$ cat config.mk
export PLATFORM = ihp-sg13g2
export DESIGN_NAME = multicycle_ctrl
export DESIGN_NICKNAME = d
export VERILOG_FILES = /design/src/rtl/multicycle_ctrl.sv
export SDC_FILE = /design/constraint.sdc
export NUM_CORES = 1
export LEC_CHECK = 0
export BUFFER_PORTS_ARGS = -buffer_cell sg13g2_buf_2
export CAP_MARGIN = 20
export CORE_MARGIN = 22
export CORE_UTILIZATION = 40
export CTS_CLUSTER_SIZE = 8
export DETAILED_ROUTE_END_ITERATION = 8
export GPL_TIMING_DRIVEN = 1
export PLACE_DENSITY = 0.82
export SKIP_LAST_GASP = 1
export SLEW_MARGIN = 20
export SYNTH_ARGS = -nofsm -noshare
export SYNTH_HDL_FRONTEND = slang
export SYNTH_SLANG_ARGS = --single-unit
$ cat constraint.sdc
create_clock -name clk -period 2.9 [get_ports clk]
set_clock_uncertainty 0.2 [all_clocks]
set_input_delay 0.145 -clock clk [delete_from_list [all_inputs] [get_ports clk]]
set_output_delay 0.145 -clock clk [all_outputs]
set_load 0.03 [all_outputs]
$ cat src/rtl/multicycle_ctrl.sv
// multicycle_ctrl: Moore control FSM for a multicycle MIPS-subset datapath.
// FETCH -> DECODE -> EXEC -> (MEM) -> (WB) -> FETCH, with HALT on unsupported
// opcodes. Outputs are registered: they are computed from the next state and
// the next latched opcode/funct, so they always line up with the state output.
// Optional performance counters are enabled with the macro MC_PERF_CNT_EN.
module multicycle_ctrl #(
    parameter int CNT_W = 32
) (
    input  logic             clk,
    input  logic             reset,
    input  logic [31:0]      Instruction,
    input  logic             MemAck,
    output logic             PCWr,
    output logic             IRWr,
    output logic             RegWr,
    output logic             MemReq,
    output logic             MemWr,
    output logic             MemToReg,
    output logic             Branch,
    output logic             Jump,
    output logic             JumpReg,
    output logic             InvZero,
    output logic             ExtendMethod,
    output logic [1:0]       ALUsrc,
    output logic [1:0]       RegDst,
    output logic [2:0]       ALUcntrl,
    output logic [2:0]       state,
    output logic             halted,
    output logic [CNT_W-1:0] cycle_count,
    output logic [CNT_W-1:0] instr_count
);

    typedef enum logic [2:0] {
        S_FETCH  = 3'd0,
        S_DECODE = 3'd1,
        S_EXEC   = 3'd2,
        S_MEM    = 3'd3,
        S_WB     = 3'd4,
        S_HALT   = 3'd5
    } state_t;

    typedef enum logic [3:0] {
        C_R    = 4'd0,
        C_XORI = 4'd1,
        C_LW   = 4'd2,
        C_SW   = 4'd3,
        C_BR   = 4'd4,
        C_J    = 4'd5,
        C_JAL  = 4'd6,
        C_JR   = 4'd7,
        C_BAD  = 4'd8
    } cls_t;

    localparam logic [2:0] ALU_ADD = 3'd0;
    localparam logic [2:0] ALU_SUB = 3'd1;
    localparam logic [2:0] ALU_XOR = 3'd2;
    localparam logic [2:0] ALU_SLT = 3'd3;

    // Map an opcode/funct pair onto the instruction class driving the FSM.
    function automatic cls_t classify(input logic [5:0] op, input logic [5:0] fn);
        cls_t c;
        case (op)
            6'h00: begin
                case (fn)
                    6'h20, 6'h22, 6'h2A: c = C_R;
                    6'h08:               c = C_JR;
                    default:             c = C_BAD;
                endcase
            end
            6'h23:        c = C_LW;
            6'h2B:        c = C_SW;
            6'h04, 6'h05: c = C_BR;
            6'h0E:        c = C_XORI;
            6'h02:        c = C_J;
            6'h03:        c = C_JAL;
            default:      c = C_BAD;
        endcase
        return c;
    endfunction

    // ALU operation for the arithmetic R-type functs.
    function automatic logic [2:0] alu_of_funct(input logic [5:0] fn);
        logic [2:0] a;
        case (fn)
            6'h22:   a = ALU_SUB;
            6'h2A:   a = ALU_SLT;
            default: a = ALU_ADD;
        endcase
        return a;
    endfunction

    state_t     state_q, state_d;
    logic [5:0] op_q, op_d;
    logic [5:0] fn_q, fn_d;
    cls_t       cls_q, cls_d;

    logic       pcwr_q, pcwr_d, irwr_q, irwr_d, regwr_q, regwr_d;
    logic       memreq_q, memreq_d, memwr_q, memwr_d, memtoreg_q, memtoreg_d;
    logic       branch_q, branch_d, jump_q, jump_d, jumpreg_q, jumpreg_d;
    logic       invzero_q, invzero_d, ext_q, ext_d, halted_q, halted_d;
    logic [1:0] alusrc_q, alusrc_d, regdst_q, regdst_d;
    logic [2:0] aluc_q, aluc_d;

    // Only opcode and funct are consumed; the operand fields belong to the datapath.
    logic unused_instr_s;
    assign unused_instr_s = ^Instruction[25:6];

    assign cls_q = classify(op_q, fn_q);
    assign cls_d = classify(op_d, fn_d);

    // Next-state logic and opcode/funct latch.
    always_comb begin
        state_d = state_q;
        op_d    = op_q;
        fn_d    = fn_q;
        case (state_q)
            S_FETCH: begin
                op_d    = Instruction[31:26];
                fn_d    = Instruction[5:0];
                state_d = S_DECODE;
            end
            S_DECODE: begin
                if (cls_q == C_BAD) state_d = S_HALT;
                else                state_d = S_EXEC;
            end
            S_EXEC: begin
                case (cls_q)
                    C_R, C_XORI: state_d = S_WB;
                    C_LW, C_SW:  state_d = S_MEM;
                    default:     state_d = S_FETCH;
                endcase
            end
            S_MEM: begin
                if (MemAck) begin
                    if (cls_q == C_LW) state_d = S_WB;
                    else               state_d = S_FETCH;
                end else begin
                    state_d = S_MEM;
                end
            end
            S_WB:    state_d = S_FETCH;
            S_HALT:  state_d = S_HALT;
            default: state_d = S_FETCH;
        endcase
    end

    // Output decode for the state being entered, so outputs can be registered.
    always_comb begin
        pcwr_d = 1'b0; irwr_d = 1'b0; regwr_d = 1'b0; memreq_d = 1'b0;
        memwr_d = 1'b0; memtoreg_d = 1'b0; branch_d = 1'b0; jump_d = 1'b0;
        jumpreg_d = 1'b0; invzero_d = 1'b0; ext_d = 1'b0; halted_d = 1'b0;
        alusrc_d = 2'd0; regdst_d = 2'd0; aluc_d = ALU_ADD;
        // ALU selects are set for EXEC and held through MEM/WB of the same instruction.
        if (state_d == S_EXEC || state_d == S_MEM || state_d == S_WB) begin
            case (cls_d)
                C_R:  begin alusrc_d = 2'd2; aluc_d = alu_of_funct(fn_d); end
                C_XORI: begin alusrc_d = 2'd0; ext_d = 1'b1; aluc_d = ALU_XOR; end
                C_LW, C_SW: begin alusrc_d = 2'd0; ext_d = 1'b0; aluc_d = ALU_ADD; end
                default: begin alusrc_d = 2'd0; aluc_d = ALU_ADD; end
            endcase
        end else begin
            alusrc_d = 2'd0;
        end
        case (state_d)
            S_FETCH: begin
                irwr_d = 1'b1;
                pcwr_d = 1'b1;
            end
            S_EXEC: begin
                case (cls_d)
                    C_BR: begin
                        alusrc_d  = 2'd2;
                        aluc_d    = ALU_SUB;
                        branch_d  = 1'b1;
                        pcwr_d    = 1'b1;
                        invzero_d = (op_d == 6'h05);
                    end
                    C_J: begin
                        jump_d = 1'b1;
                        pcwr_d = 1'b1;
                    end
                    C_JAL: begin
                        jump_d   = 1'b1;
                        pcwr_d   = 1'b1;
                        regwr_d  = 1'b1;
                        regdst_d = 2'd2;
                        alusrc_d = 2'd1;
                    end
                    C_JR: begin
                        jumpreg_d = 1'b1;
                        pcwr_d    = 1'b1;
                    end
                    default: begin
                        pcwr_d = 1'b0;
                    end
                endcase
            end
            S_MEM: begin
                memreq_d = 1'b1;
                memwr_d  = (cls_d == C_SW);
            end
            S_WB: begin
                regwr_d    = 1'b1;
                regdst_d   = (cls_d == C_R) ? 2'd1 : 2'd0;
                memtoreg_d = (cls_d == C_LW);
            end
            S_HALT: begin
                halted_d = 1'b1;
            end
            default: begin
                halted_d = 1'b0;
            end
        endcase
    end

    // State, latched instruction fields and registered outputs.
    always_ff @(posedge clk) begin
        if (reset) begin
            state_q <= S_FETCH; op_q <= 6'd0; fn_q <= 6'd0;
            pcwr_q <= 1'b0; irwr_q <= 1'b0; regwr_q <= 1'b0; memreq_q <= 1'b0;
            memwr_q <= 1'b0; memtoreg_q <= 1'b0; branch_q <= 1'b0; jump_q <= 1'b0;
            jumpreg_q <= 1'b0; invzero_q <= 1'b0; ext_q <= 1'b0; halted_q <= 1'b0;
            alusrc_q <= 2'd0; regdst_q <= 2'd0; aluc_q <= 3'd0;
        end else begin
            state_q <= state_d; op_q <= op_d; fn_q <= fn_d;
            pcwr_q <= pcwr_d; irwr_q <= irwr_d; regwr_q <= regwr_d; memreq_q <= memreq_d;
            memwr_q <= memwr_d; memtoreg_q <= memtoreg_d; branch_q <= branch_d; jump_q <= jump_d;
            jumpreg_q <= jumpreg_d; invzero_q <= invzero_d; ext_q <= ext_d; halted_q <= halted_d;
            alusrc_q <= alusrc_d; regdst_q <= regdst_d; aluc_q <= aluc_d;
        end
    end

    assign state        = state_q;
    assign PCWr         = pcwr_q;
    assign IRWr         = irwr_q;
    assign RegWr        = regwr_q;
    assign MemReq       = memreq_q;
    assign MemWr        = memwr_q;
    assign MemToReg     = memtoreg_q;
    assign Branch       = branch_q;
    assign Jump         = jump_q;
    assign JumpReg      = jumpreg_q;
    assign InvZero      = invzero_q;
    assign ExtendMethod = ext_q;
    assign ALUsrc       = alusrc_q;
    assign RegDst       = regdst_q;
    assign ALUcntrl     = aluc_q;
    assign halted       = halted_q;

`ifdef MC_PERF_CNT_EN
    logic [CNT_W-1:0] cyc_q, ins_q;
    logic             retire_s;

    // An instruction retires whenever EXEC, MEM or WB hands control back to FETCH.
    assign retire_s = ((state_q == S_EXEC) || (state_q == S_MEM) || (state_q == S_WB))
                      && (state_d == S_FETCH);

    // Free-running cycle counter and retired-instruction counter, both wrapping.
    always_ff @(posedge clk) begin
        if (reset) begin
            cyc_q <= {CNT_W{1'b0}};
            ins_q <= {CNT_W{1'b0}};
        end else begin
            cyc_q <= cyc_q + {{(CNT_W-1){1'b0}}, 1'b1};
            if (retire_s) ins_q <= ins_q + {{(CNT_W-1){1'b0}}, 1'b1};
            else          ins_q <= ins_q;
        end
    end

    assign cycle_count = cyc_q;
    assign instr_count = ins_q;
`else
    assign cycle_count = {CNT_W{1'b0}};
    assign instr_count = {CNT_W{1'b0}};
`endif

endmodule

==> results of run 1 <==
-- synth_stat cells, drive strengths merged (2+ instances only) --
master | count | share of area
a22oi | 5 | 0.015
a21o | 7 | 0.025
buf | 72 | 0.15
nand3b | 5 | 0.018
or3 | 4 | 0.014
nor2b | 8 | 0.021
dfrbpq | 33 | 0.46
a21oi | 19 | 0.049
and2 | 6 | 0.015
nand2 | 25 | 0.051
nor4 | 5 | 0.025
nand2b | 7 | 0.018
o21ai | 4 | 0.010
nand3 | 3 | 0.0077
nor3 | 12 | 0.033
inv | 11 | 0.017
a221oi | 2 | 0.0082
nor2 | 11 | 0.023
nand4 | 6 | 0.018
-- metrics by stage --
step                area (µm²)  total power [µW]  instances
CTS                       4460              1260        349
detailed placement        4090              1020        321
global placement          4090              1010        321
global route              4460              1330        349
finish                    4460              1260        349
floorplan                 4230               962        348
-- how the worst min path moves through the flow --
stage	start	to	cells after the start
finish	MemAck	MemToReg	4
global route	MemAck	MemToReg	4
CTS	MemAck	MemToReg	4
global placement	op_q[5]	op_q[5]	2
detailed placement	fn_q[0]	fn_q[0]	2
floorplan	reset	IRWr	1
-- routing by layer --
| metal | global-route usage | vias to the layer above |
|---|---|---|
| Metal1 | - | 895 |
| Metal2 | 0.139 | 710 |
| Metal3 | 0.100 | 24 |
| Metal4 | 0.00146 | 0 |
| Metal5 | 0 | - |
-- sequential cells by signal, summed over array words and instances (netlist names) --
signal / flops
RegDst: 2
halted: 1
MemToReg: 1
IRWr: 1
ALUsrc: 2
fn_q: 6
MemReq: 1
ALUcntrl: 2
JumpReg: 1
InvZero: 1
PCWr: 1
state: 3
MemWr: 1
RegWr: 1
ExtendMethod: 1
Jump: 1
op_q: 6
Branch: 1
-- cell families (layout without fill, tap and decap cells) --
| logic type | count (synthesis) | in the layout | share of synthesized area |
|---|---|---|---|
| flops | 33 | 33 | 0.457 |
| mux | 1 | 1 | 0.00513 |
| simple gates | 95 | 95 | 0.255 |
| compound gates | 37 | 37 | 0.108 |
| xor+xnor | 1 | 1 | 0.00410 |
| buf+inv | 83 | 84 | 0.167 |
| other cells | 2 | 98 | 0.00410 |
-- where the power goes --
group          total [µW]  internal (µW)  switching, µW
clock                 231            121            111
sequential            711            681           30.4
combinational         319            104            215
-- layout make-up --
type,count,area share
Tie cell,98,0.160
Timing Repair Buffer,57,0.132
Inverter,11,0.0134
Clock buffer,9,0.0293
Multi-Input combinational cell,134,0.295
Sequential cell,33,0.363
Clock inverter,7,0.00855
-- critical path, cell delays in order, from the launching register on --
cell and delay, ps:
dfrbpq_1 190, buf_1 140, nor4_2 270, nand4_1 220
a22oi_1 240, nor4_2 100, or4_1 210
==> metrics.md, run 1 <==
| Metric | Value |
|---|---|
| N_taps | 0 |
| Synth cell types | 30 |
| Fraction of layout cells with a size suffix above 1 | 0.138 |
| First-pass GRT wire length | 12100 µm |
| Sequential share of the synthesized area | 0.457 |
| DR WL Metal4 | 122 µm |
| Slew at the pin closest to its max-slew limit | 266 ps |
| GP Congestion | 0.579 |
| Antenna diodes | 0 |
| Starting DRT DRC Count | 134 |
| Reg2Reg Depth | 6 |
| Most frequent cells in the layout | 65 x tielo, 35 x buf_2, 33 x dfrbpq_1, 33 x tiehi, 25 x nand2_1 |
| GRT Overall Usage | 0.0591 |
| Die Span X | 138 µm |
| Setup violators final | 0 |
| Vias/cell | 4.67 |
| Final Slew Violations | 0 |
| Pwr Density | 283 nW/µm² |
| CTS tree | built |
| H-tree depth | 3 |
| Detail Placement HPWL | 6680 µm |
| Fin Setup TNS | 0 ps |
| Sink Count | 33 |
| Core area | 8490 µm² |
| Initial antenna violation count | 0 |
| Setup WS post-layout | 1220 ps |
| Worst r2r dst | PCWr |
| Row count | 24 |
| Residual DRC count | 0 |
| Clock Path Buffers | 2 |
| Starting density of the core | 0.416 |
| Top Ports | 121 |
| Endpoints failing hold | 0 |
| Die Area | 19100 µm² |
| F_max | 0.594 GHz |
| Via count | 1629 |
| Ys flop type | dfrbpq_1 |
| Port-buffer cells | 35 |
| Final Routed Wirelength | 8170 µm |
| DR pass1 iterations | 4 |
| Reg2reg start | op_q[2] |
| DR top layer | Metal4 |
| Setup CP Type | register to register |
| Post-route ant nets | 0 |
| VDD IR max | 2.16 mV |
| CP Launch Point | op_q[2] |
| Leakage power | 0.265 µW |
| Area of the multi-input gates | 1310 µm² |
| Routed wl Metal3 | 3830 µm |
| Clk root buf | buf_4 |
| Post-Syn Instances | 252 |
| Worst slew margin | 0.894 |
| WL/cell | 23.4 µm |
| Clock latency on the worst-skew pair | 220 ps |
| Synth Register Bits | 33 |
| Number of global-route vias before repair | 1789 |
| Nets | 379 |
| MaxCap Viol Count | 0 |
| GRT overflow | 0 |
| # Post-CTS Setup Buffers | 0 |
| Nature of the critical path endpoint | register |
| Die Y | 138 µm |
| Worst setup path endpoint | PCWr |
| Worst hold slack | 18.4 ps |
| Final min period | 1680 ps |
| CTS buffer count | 9 |
| Commonest non-fill, non-tap cell in the layout | tielo |
| Final Core Density | 0.525 |
| Filler cells | 507 |
| Mean Syn Cell Area | 14.0 µm² |
| Warnings, synthesis | 1 |
| Critical path required time | 2810 ps |
| CTS-repair resized insts | 0 |
| Metal2 Wirelength | 4210 µm |
| Crit path DAT | 1590 ps |
| Pin count of the biggest net entering global routing | 9 |
| Area grow syn2layout | 26.0% |
| RSZ-0062 raised after global routing | no |
| Worst slack, placed | 1250 ps |
| Period Utilization, post-route | 0.580 |
| Seq. cell area | 1620 µm² |
| Crit path max fanout | 8 |
| Tightest Hold Check Type | input port to register |
| CP startpoint kind | register |
| Post-Syn Area | 3540 µm² |
| Hold Buf Count CTS | 12 |
| Max-fanout violation count | 0 |
| R2R Setup Slk | 1220 ps |
| Clock-pin slew on the worst setup and hold paths | 40 ps |
| Run status | completed |
No activity file was read; power rests on OpenSTA's default activity.
==> inputs of run 2 (changes only) <==
--- a/config.mk
+++ b/config.mk
@@ -5,6 +5,7 @@
 export SDC_FILE = /design/constraint.sdc
 export NUM_CORES = 1
 export LEC_CHECK = 0
+export ABC_AREA = 1
 export BUFFER_PORTS_ARGS = -buffer_cell sg13g2_buf_2
 export CAP_MARGIN = 20
 export CORE_MARGIN = 22
@@ -12,7 +13,7 @@
 export CTS_CLUSTER_SIZE = 8
 export DETAILED_ROUTE_END_ITERATION = 8
 export GPL_TIMING_DRIVEN = 1
-export PLACE_DENSITY = 0.82
+export PLACE_DENSITY = 0.84
 export SKIP_LAST_GASP = 1
 export SLEW_MARGIN = 20
 export SYNTH_ARGS = -nofsm -noshare
==> constraint.sdc (replaced) <==
create_clock -name clk -period 1.4 [get_ports clk]
set_clock_uncertainty 0.2 [all_clocks]
set_input_delay 0.07 -clock clk [delete_from_list [all_inputs] [get_ports clk]]
set_output_delay 0.07 -clock clk [all_outputs]
set_load 0.03 [all_outputs]
==> run 2 against run 1 <==
Sequential cell count unchanged. Highest routed layer unchanged. Combinational power grew to 6.5 times the previous value. Critical path depth rose by 6. The run now ends with setup timing unresolved. Non-clock buffer count is 67 higher. Cell count rose by 30%. Setup slack got worse by 1400 ps. Largest power group is now combinational logic. Sequential share of layout area shrank 5.3 points.
==> metrics.md, run 2 <==
| Metric | Value |
|---|---|
| Run status | finished, violations left |
| Failing checks | setup timing |
| Die Area | 19300 µm² |
| VDD IR max | 7.01 mV |
| Area grow syn2layout | 46.2% |
| Clk root buf | buf_4 |
| Comb pwr share | 0.493 |
| GRT overflow | 0 |
| Most frequent cells in the layout | 67 x buf_1, 65 x tielo, 45 x buf_2, 33 x tiehi |
| GRT Overall Usage | 0.0648 |
| CP startpoint kind | register |
| CTS tree | built |
| Detail Placement HPWL | 7050 µm |
| Via count | 1953 |
| Top Ports | 121 |
| Reg2reg start | state[1] |
| Antenna diodes | 0 |
| Sequential share of the synthesized area | 0.448 |
| Die Span X | 139 µm |
| Final Routed Wirelength | 9260 µm |
| DR pass1 iterations | 4 |
| Reg power frac | 0.393 |
| Worst setup path endpoint | RegWr |
| H-tree depth | 3 |
| Reg2Reg Depth | 12 |
| Setup WS post-layout | -176 ps |
| Final min period | 1580 ps |
| Period Utilization, post-route | 1.13 |
| Final Slew Violations | 0 |
| Top cell type by total area after synthesis | dfrbpq_1 |
| Sink Count | 33 |
| Post-route ant nets | 0 |
| Die Y | 139 µm |
| Clock-pin slew on the worst setup and hold paths | 40 ps |
| CTS buffer count | 9 |
| P_int | 2680 µW |
| Clock Path Buffers | 2 |
| Endpoints failing hold | 0 |
| Slew at the pin closest to its max-slew limit | 157 ps |
| Synth Register Bits | 33 |
| CP Launch Point | state[1] |
| Total Power | 4230 µW |
| Pin count of the biggest net entering global routing | 9 |
| Pwr Density | 801 nW/µm² |
| Clock latency on the worst-skew pair | 220 ps |
| N_taps | 0 |
| Most frequent cells after synthesis | 67 x buf_1, 52 x nand2_1, 38 x nor2_1 |
| Sw power | 1550 µW |
| Fraction of layout cells with a size suffix above 1 | 0.281 |
| Setup CP Type | register to register |
| Worst slack, placed | -135 ps |
| Area share of the largest cell type after synthesis | 0.448 |
| Setup violators final | 15 |
| Port-buffer cells | 35 |
| Residual DRC count | 0 |
| MaxCap Viol Count | 0 |
| Starting density of the core | 0.421 |
| WL/cell | 20.3 µm |
| Mean Syn Cell Area | 12.6 µm² |
| Ys flop type | dfrbpq_1 |
| GP Congestion | 0.599 |
| Row count | 24 |
| Warnings, synthesis | 1 |
| Max-fanout violation count | 0 |
| Top-count cell post-synth | buf_1 |
| Core area | 8580 µm² |
| Hold path depth | 5 |
| Post-Syn Area | 3610 µm² |
| Vias/cell | 4.29 |
| Synth cell types | 24 |
| Post-Syn Instances | 287 |
| Worst slew margin | 0.938 |
| First-pass GRT wire length | 13400 µm |
| Clock Power Share | 0.114 |
| Initial antenna violation count | 0 |
| Worst r2r dst | RegWr |
| Nets | 485 |
| Sw frac | 0.367 |
| Nature of the critical path endpoint | register |
| Tightest Hold Check Type | input port to register |
| Synth top area cells | dfrbpq_1 45%, buf_1 13%, nand2_1 10% |
| Commonest non-fill, non-tap cell in the layout | buf_1 |
| Crit path DAT | 1480 ps |
| Crit path max fanout | 7 |
| R2R Setup Slk | -180 ps |
| Final Core Density | 0.615 |
| RSZ-0062 raised after global routing | yes |
| Critical path required time | 1300 ps |
| Leakage power | 0.231 µW |
| Starting DRT DRC Count | 101 |
| F_max | 0.635 GHz |
| Number of global-route vias before repair | 2025 |
-- run 2: changes by cell type after synthesis, sizes merged, moves of 6 or more --
cell / before / now
nand2: 25 / 62
a21oi: 19 / 6
nand3: 3 / 15
a21o: 7 / 1
nor2: 11 / 43
inv: 11 / 24
-- run 2: area by class of cell --
type / instances / area [µm²]
inverter: 24 / 140
clock buffer: 9 / 131
multi-input combinational: 160 / 1520
clock inverter: 7 / 38.1
tie: 98 / 711
timing repair buffer: 124 / 1100
sequential: 33 / 1630
fill: 478 / 3300
-- run 2: power by group through the flow --
| stage | Clock, µW | Sequential [µW] | Combinational (µW) |
|---|---|---|---|
| 2_1_floorplan | 0 | 1690 | 980 |
| 6_report | 480 | 1660 | 2080 |
| 3_3_place_gp | 0 | 1640 | 1540 |
| 4_1_cts | 499 | 1650 | 1860 |
| 5_1_grt | 539 | 1680 | 2270 |
| 3_5_place_dp | 0 | 1650 | 1580 |
-- run 2: how the worst min path moves through the flow --
stage	startpoint	endpoint	slack, ps
after global routing	Instruction[26]	op_q[0]	0.08
after global placement	reset	state[2]	60
after CTS	Instruction[27]	MemWr	6
after floorplan	Instruction[5]	fn_q[5]	4
after detailed placement	reset	state[2]	50
final	Instruction[26]	op_q[0]	10
-- run 2: per-layer routing --
| metal | GRT usage | wire, µm | vias to the layer above |
|---|---|---|---|
| Metal5 | 0 | 0 | - |
| Metal2 | 0.166 | 4940 | 817 |
| Metal3 | 0.101 | 4000 | 54 |
| Metal4 | 0 | 318 | 0 |
| Metal1 | - | - | 1082 |
-- run 2: cells by family (layout without fill, tap and decap cells) --
kind of cell | count (synthesis) | after routing | synth area share
XOR/XNOR | 1 | 1 | 0.00402
AND/OR/NAND/NOR | 151 | 151 | 0.347
AO/OA/AOI/OAI | 8 | 8 | 0.0216
other | 2 | 98 | 0.00402
buffers and inverters | 92 | 164 | 0.175
flip-flops | 33 | 33 | 0.448
-- run 2: repair_timing --
| item | 4_1_cts | 5_1_grt |
|---|---|---|
| setup buffers | 19 | 8 |
| setup endpoints to repair | 14 | 19 |
| hold endpoints to repair | 22 | 0 |
| resized for setup | 29 | 28 |
| pin swaps | 10 | 22 |
| hold buffers | 9 | 0 |
-- run 2: worst max-delay path, cell delays in order, from the launching register on --
cell and delay [ps]:
dfrbpq_2 200, nor2_2 100, nand2_2 160, buf_2 120, buf_4 80, nand2_2 30
nand2_2 60, nor3_2 130, inv_2 60, nor2_2 60, nand2_2 80, nor3_2 90
nand2b_1 90
-- run 2: metrics by stage --
step	setup TNS, ps	cells	cell area (µm²)	hold WS (ps)
finish	-1740	455	5280	11.0
CTS	-667	450	5140	6.01
floorplan	-216	383	4340	3.78
global placement	-495	406	4560	58.1
global route	-3150	455	5280	0.0836
detailed placement	-908	406	4560	54.4
==> inputs of run 3 (changes only) <==
--- a/config.mk
+++ b/config.mk
@@ -13,7 +13,7 @@
 export CTS_CLUSTER_SIZE = 8
 export DETAILED_ROUTE_END_ITERATION = 8
 export GPL_TIMING_DRIVEN = 1
-export PLACE_DENSITY = 0.84
+export PLACE_DENSITY = 0.81
 export SKIP_LAST_GASP = 1
 export SLEW_MARGIN = 20
 export SYNTH_ARGS = -nofsm -noshare
==> constraint.sdc (replaced) <==
create_clock -name clk -period 1.6 [get_ports clk]
set_clock_uncertainty 0.2 [all_clocks]
set_input_delay 0.08 -clock clk [delete_from_list [all_inputs] [get_ports clk]]
set_output_delay 0.08 -clock clk [all_outputs]
set_load 0.03 [all_outputs]
==> run 3 against run 2 <==
The flow now finishes without violations. Cell count is 11% lower. Clock-buffer cell count unchanged. Design area decreased by 9.8%. Sequential power shrank 13%. Utilization down 6.0 points. Non-clock buffer count down 48. Die area unchanged. Worst hold slack better by 44 ps. Sequential share of layout area increased by 3.1 points. Critical path type unchanged. Largest power group is now sequential cells.
==> metrics.md, run 3 (same netlist as run 2, synthesis figures left out) <==
| Metric | Value |
|---|---|
| Run status | completed |
| Worst slew margin | 0.937 |
| Sink Count | 33 |
| Buffers & Inverters on Critical Path | 1 |
| Nature of the critical path endpoint | register |
| Pin count of the biggest net entering global routing | 9 |
| CTS tree | built |
| N_taps | 0 |
| Leakage power | 0.256 µW |
| DR pass1 iterations | 4 |
| Endpoints failing hold | 0 |
| Detail Placement HPWL | 6690 µm |
| Slew at the pin closest to its max-slew limit | 159 ps |
| VDD IR max | 5.95 mV |
| CP startpoint kind | register |
| Period Utilization, post-route | 0.954 |
| Reg2Reg Depth | 12 |
| Crit path max fanout | 8 |
| Crit path DAT | 1430 ps |
| Dpl cell area | 4240 µm² |
| Final Routed Wirelength | 8180 µm |
| Antenna diodes | 0 |
| MaxCap Viol Count | 0 |
| Post-route ant nets | 0 |
| Initial antenna violation count | 0 |
| Via count | 1784 |
| Commonest non-fill, non-tap cell in the layout | tielo |
| Fraction of layout cells with a size suffix above 1 | 0.187 |
| CTS buffer count | 9 |
| Port-buffer cells | 35 |
| Final min period | 1530 ps |
| Critical path required time | 1510 ps |
| Area grow syn2layout | 31.9% |
| RSZ-0062 raised after global routing | yes |
| Cell Chain, Critical Path | nor2_2, nand2_2, buf_2, nand2_2, nand2_2, nor2_2, nand2_2, nor2_2, nand3_1, nor2_2, nand3_1, nand2_1 |
| First-pass GRT wire length | 12000 µm |
| Number of cells on the critical path | 12 |
| Total Power | 3170 µW |
| Clk root buf | buf_4 |
| Setup CP Type | register to register |
| H-tree depth | 3 |
| Pwr Density | 666 nW/µm² |
| GRT overflow | 0 |
| WL/cell | 20.1 µm |
| Row count | 24 |
| Top Ports | 121 |
| Hold path depth | 6 |
| Clock Path Buffers | 2 |
| Number of global-route vias before repair | 1856 |
| Tightest Hold Check Type | input port to register |
| Core area | 8580 µm² |
| Clock latency on the worst-skew pair | 230 ps |
| CP top delay family | simple AND/OR/NAND/NOR gates |
| Clock-pin slew on the worst setup and hold paths | 50 ps |
| GP Congestion | 0.600 |
| Die Area | 19300 µm² |
| Nets | 437 |
| Max-fanout violation count | 0 |
| CP peak stage delay | 200 ps |
| Vias/cell | 4.38 |
| GRT Overall Usage | 0.0581 |
| Die Y | 139 µm |
| Residual DRC count | 0 |
| F_max | 0.655 GHz |
| Design Area, Final | 4760 µm² |
| Most frequent cells in the layout | 65 x tielo, 46 x nand2_1, 38 x nor2_1, 38 x buf_2, 33 x tiehi |
| Starting density of the core | 0.421 |
| Die Span X | 139 µm |
| Final Slew Violations | 0 |
| Crit-path slowest cell | dfrbpq_2 |
| Setup violators final | 0 |
| Starting DRT DRC Count | 70 |
[run 3: cell type report]
cell class	count	area (µm²)
Fill cell	502	3820
Inverter	24	136
Multi-Input combinational cell	160	1380
Clock buffer	9	131
Timing Repair Buffer	76	746
Tie cell	98	711
Clock inverter	7	38.1
Sequential cell	33	1620
[run 3: final timing paths]
kind                   start     endpoint  slack (ps)
max                 state[0]  ALUcntrl[0]          70
min          Instruction[31]      op_q[5]          50
min reg2reg          fn_q[0]      fn_q[0]         120
max reg2reg         state[0]  ALUcntrl[0]          70
[run 3: power breakdown]
group | switching, µW | internal [µW]
Combinational | 821 | 485
Sequential | 84.6 | 1350
Clock | 213 | 219
[run 3: stage by stage]
step / TNS, ps / worst slack, ps / cells / utilization / hold WS [ps]
floorplan: 0 / 73.2 / 383 / - / 2.22
global placement: 0 / 13.7 / 365 / 0.494 / 73.5
detailed placement: 0 / 25.3 / 365 / 0.494 / 75.1
CTS: 0 / 0.631 / 394 / 0.538 / 31.3
global route: -218 / -69.5 / 407 / 0.555 / 54.6
finish: 0 / 73.1 / 407 / 0.555 / 54.7
[run 3: routing by layer]
layer | vias up | routed length [µm] | track usage
Metal5 | - | 0 | 0
Metal4 | 0 | 403 | 0.00314
Metal3 | 57 | 3830 | 0.0965
Metal2 | 744 | 3950 | 0.138
Metal1 | 983 | - | -
[run 3: worst min-delay path, stage by stage]
cell and delay, ps:
buf_2 60, inv_1 30, nand3_1 70, nand2_1 100
buf_1 90, nor2_1 30
[run 3: repair_timing]
item | in CTS | in global routing
hold endpoints to repair | 22 | 0
endpoints found under the setup margin | 0 | 9
setup buffers | 0 | 13
hold buffers | 13 | 0
resized for setup | 0 | 15
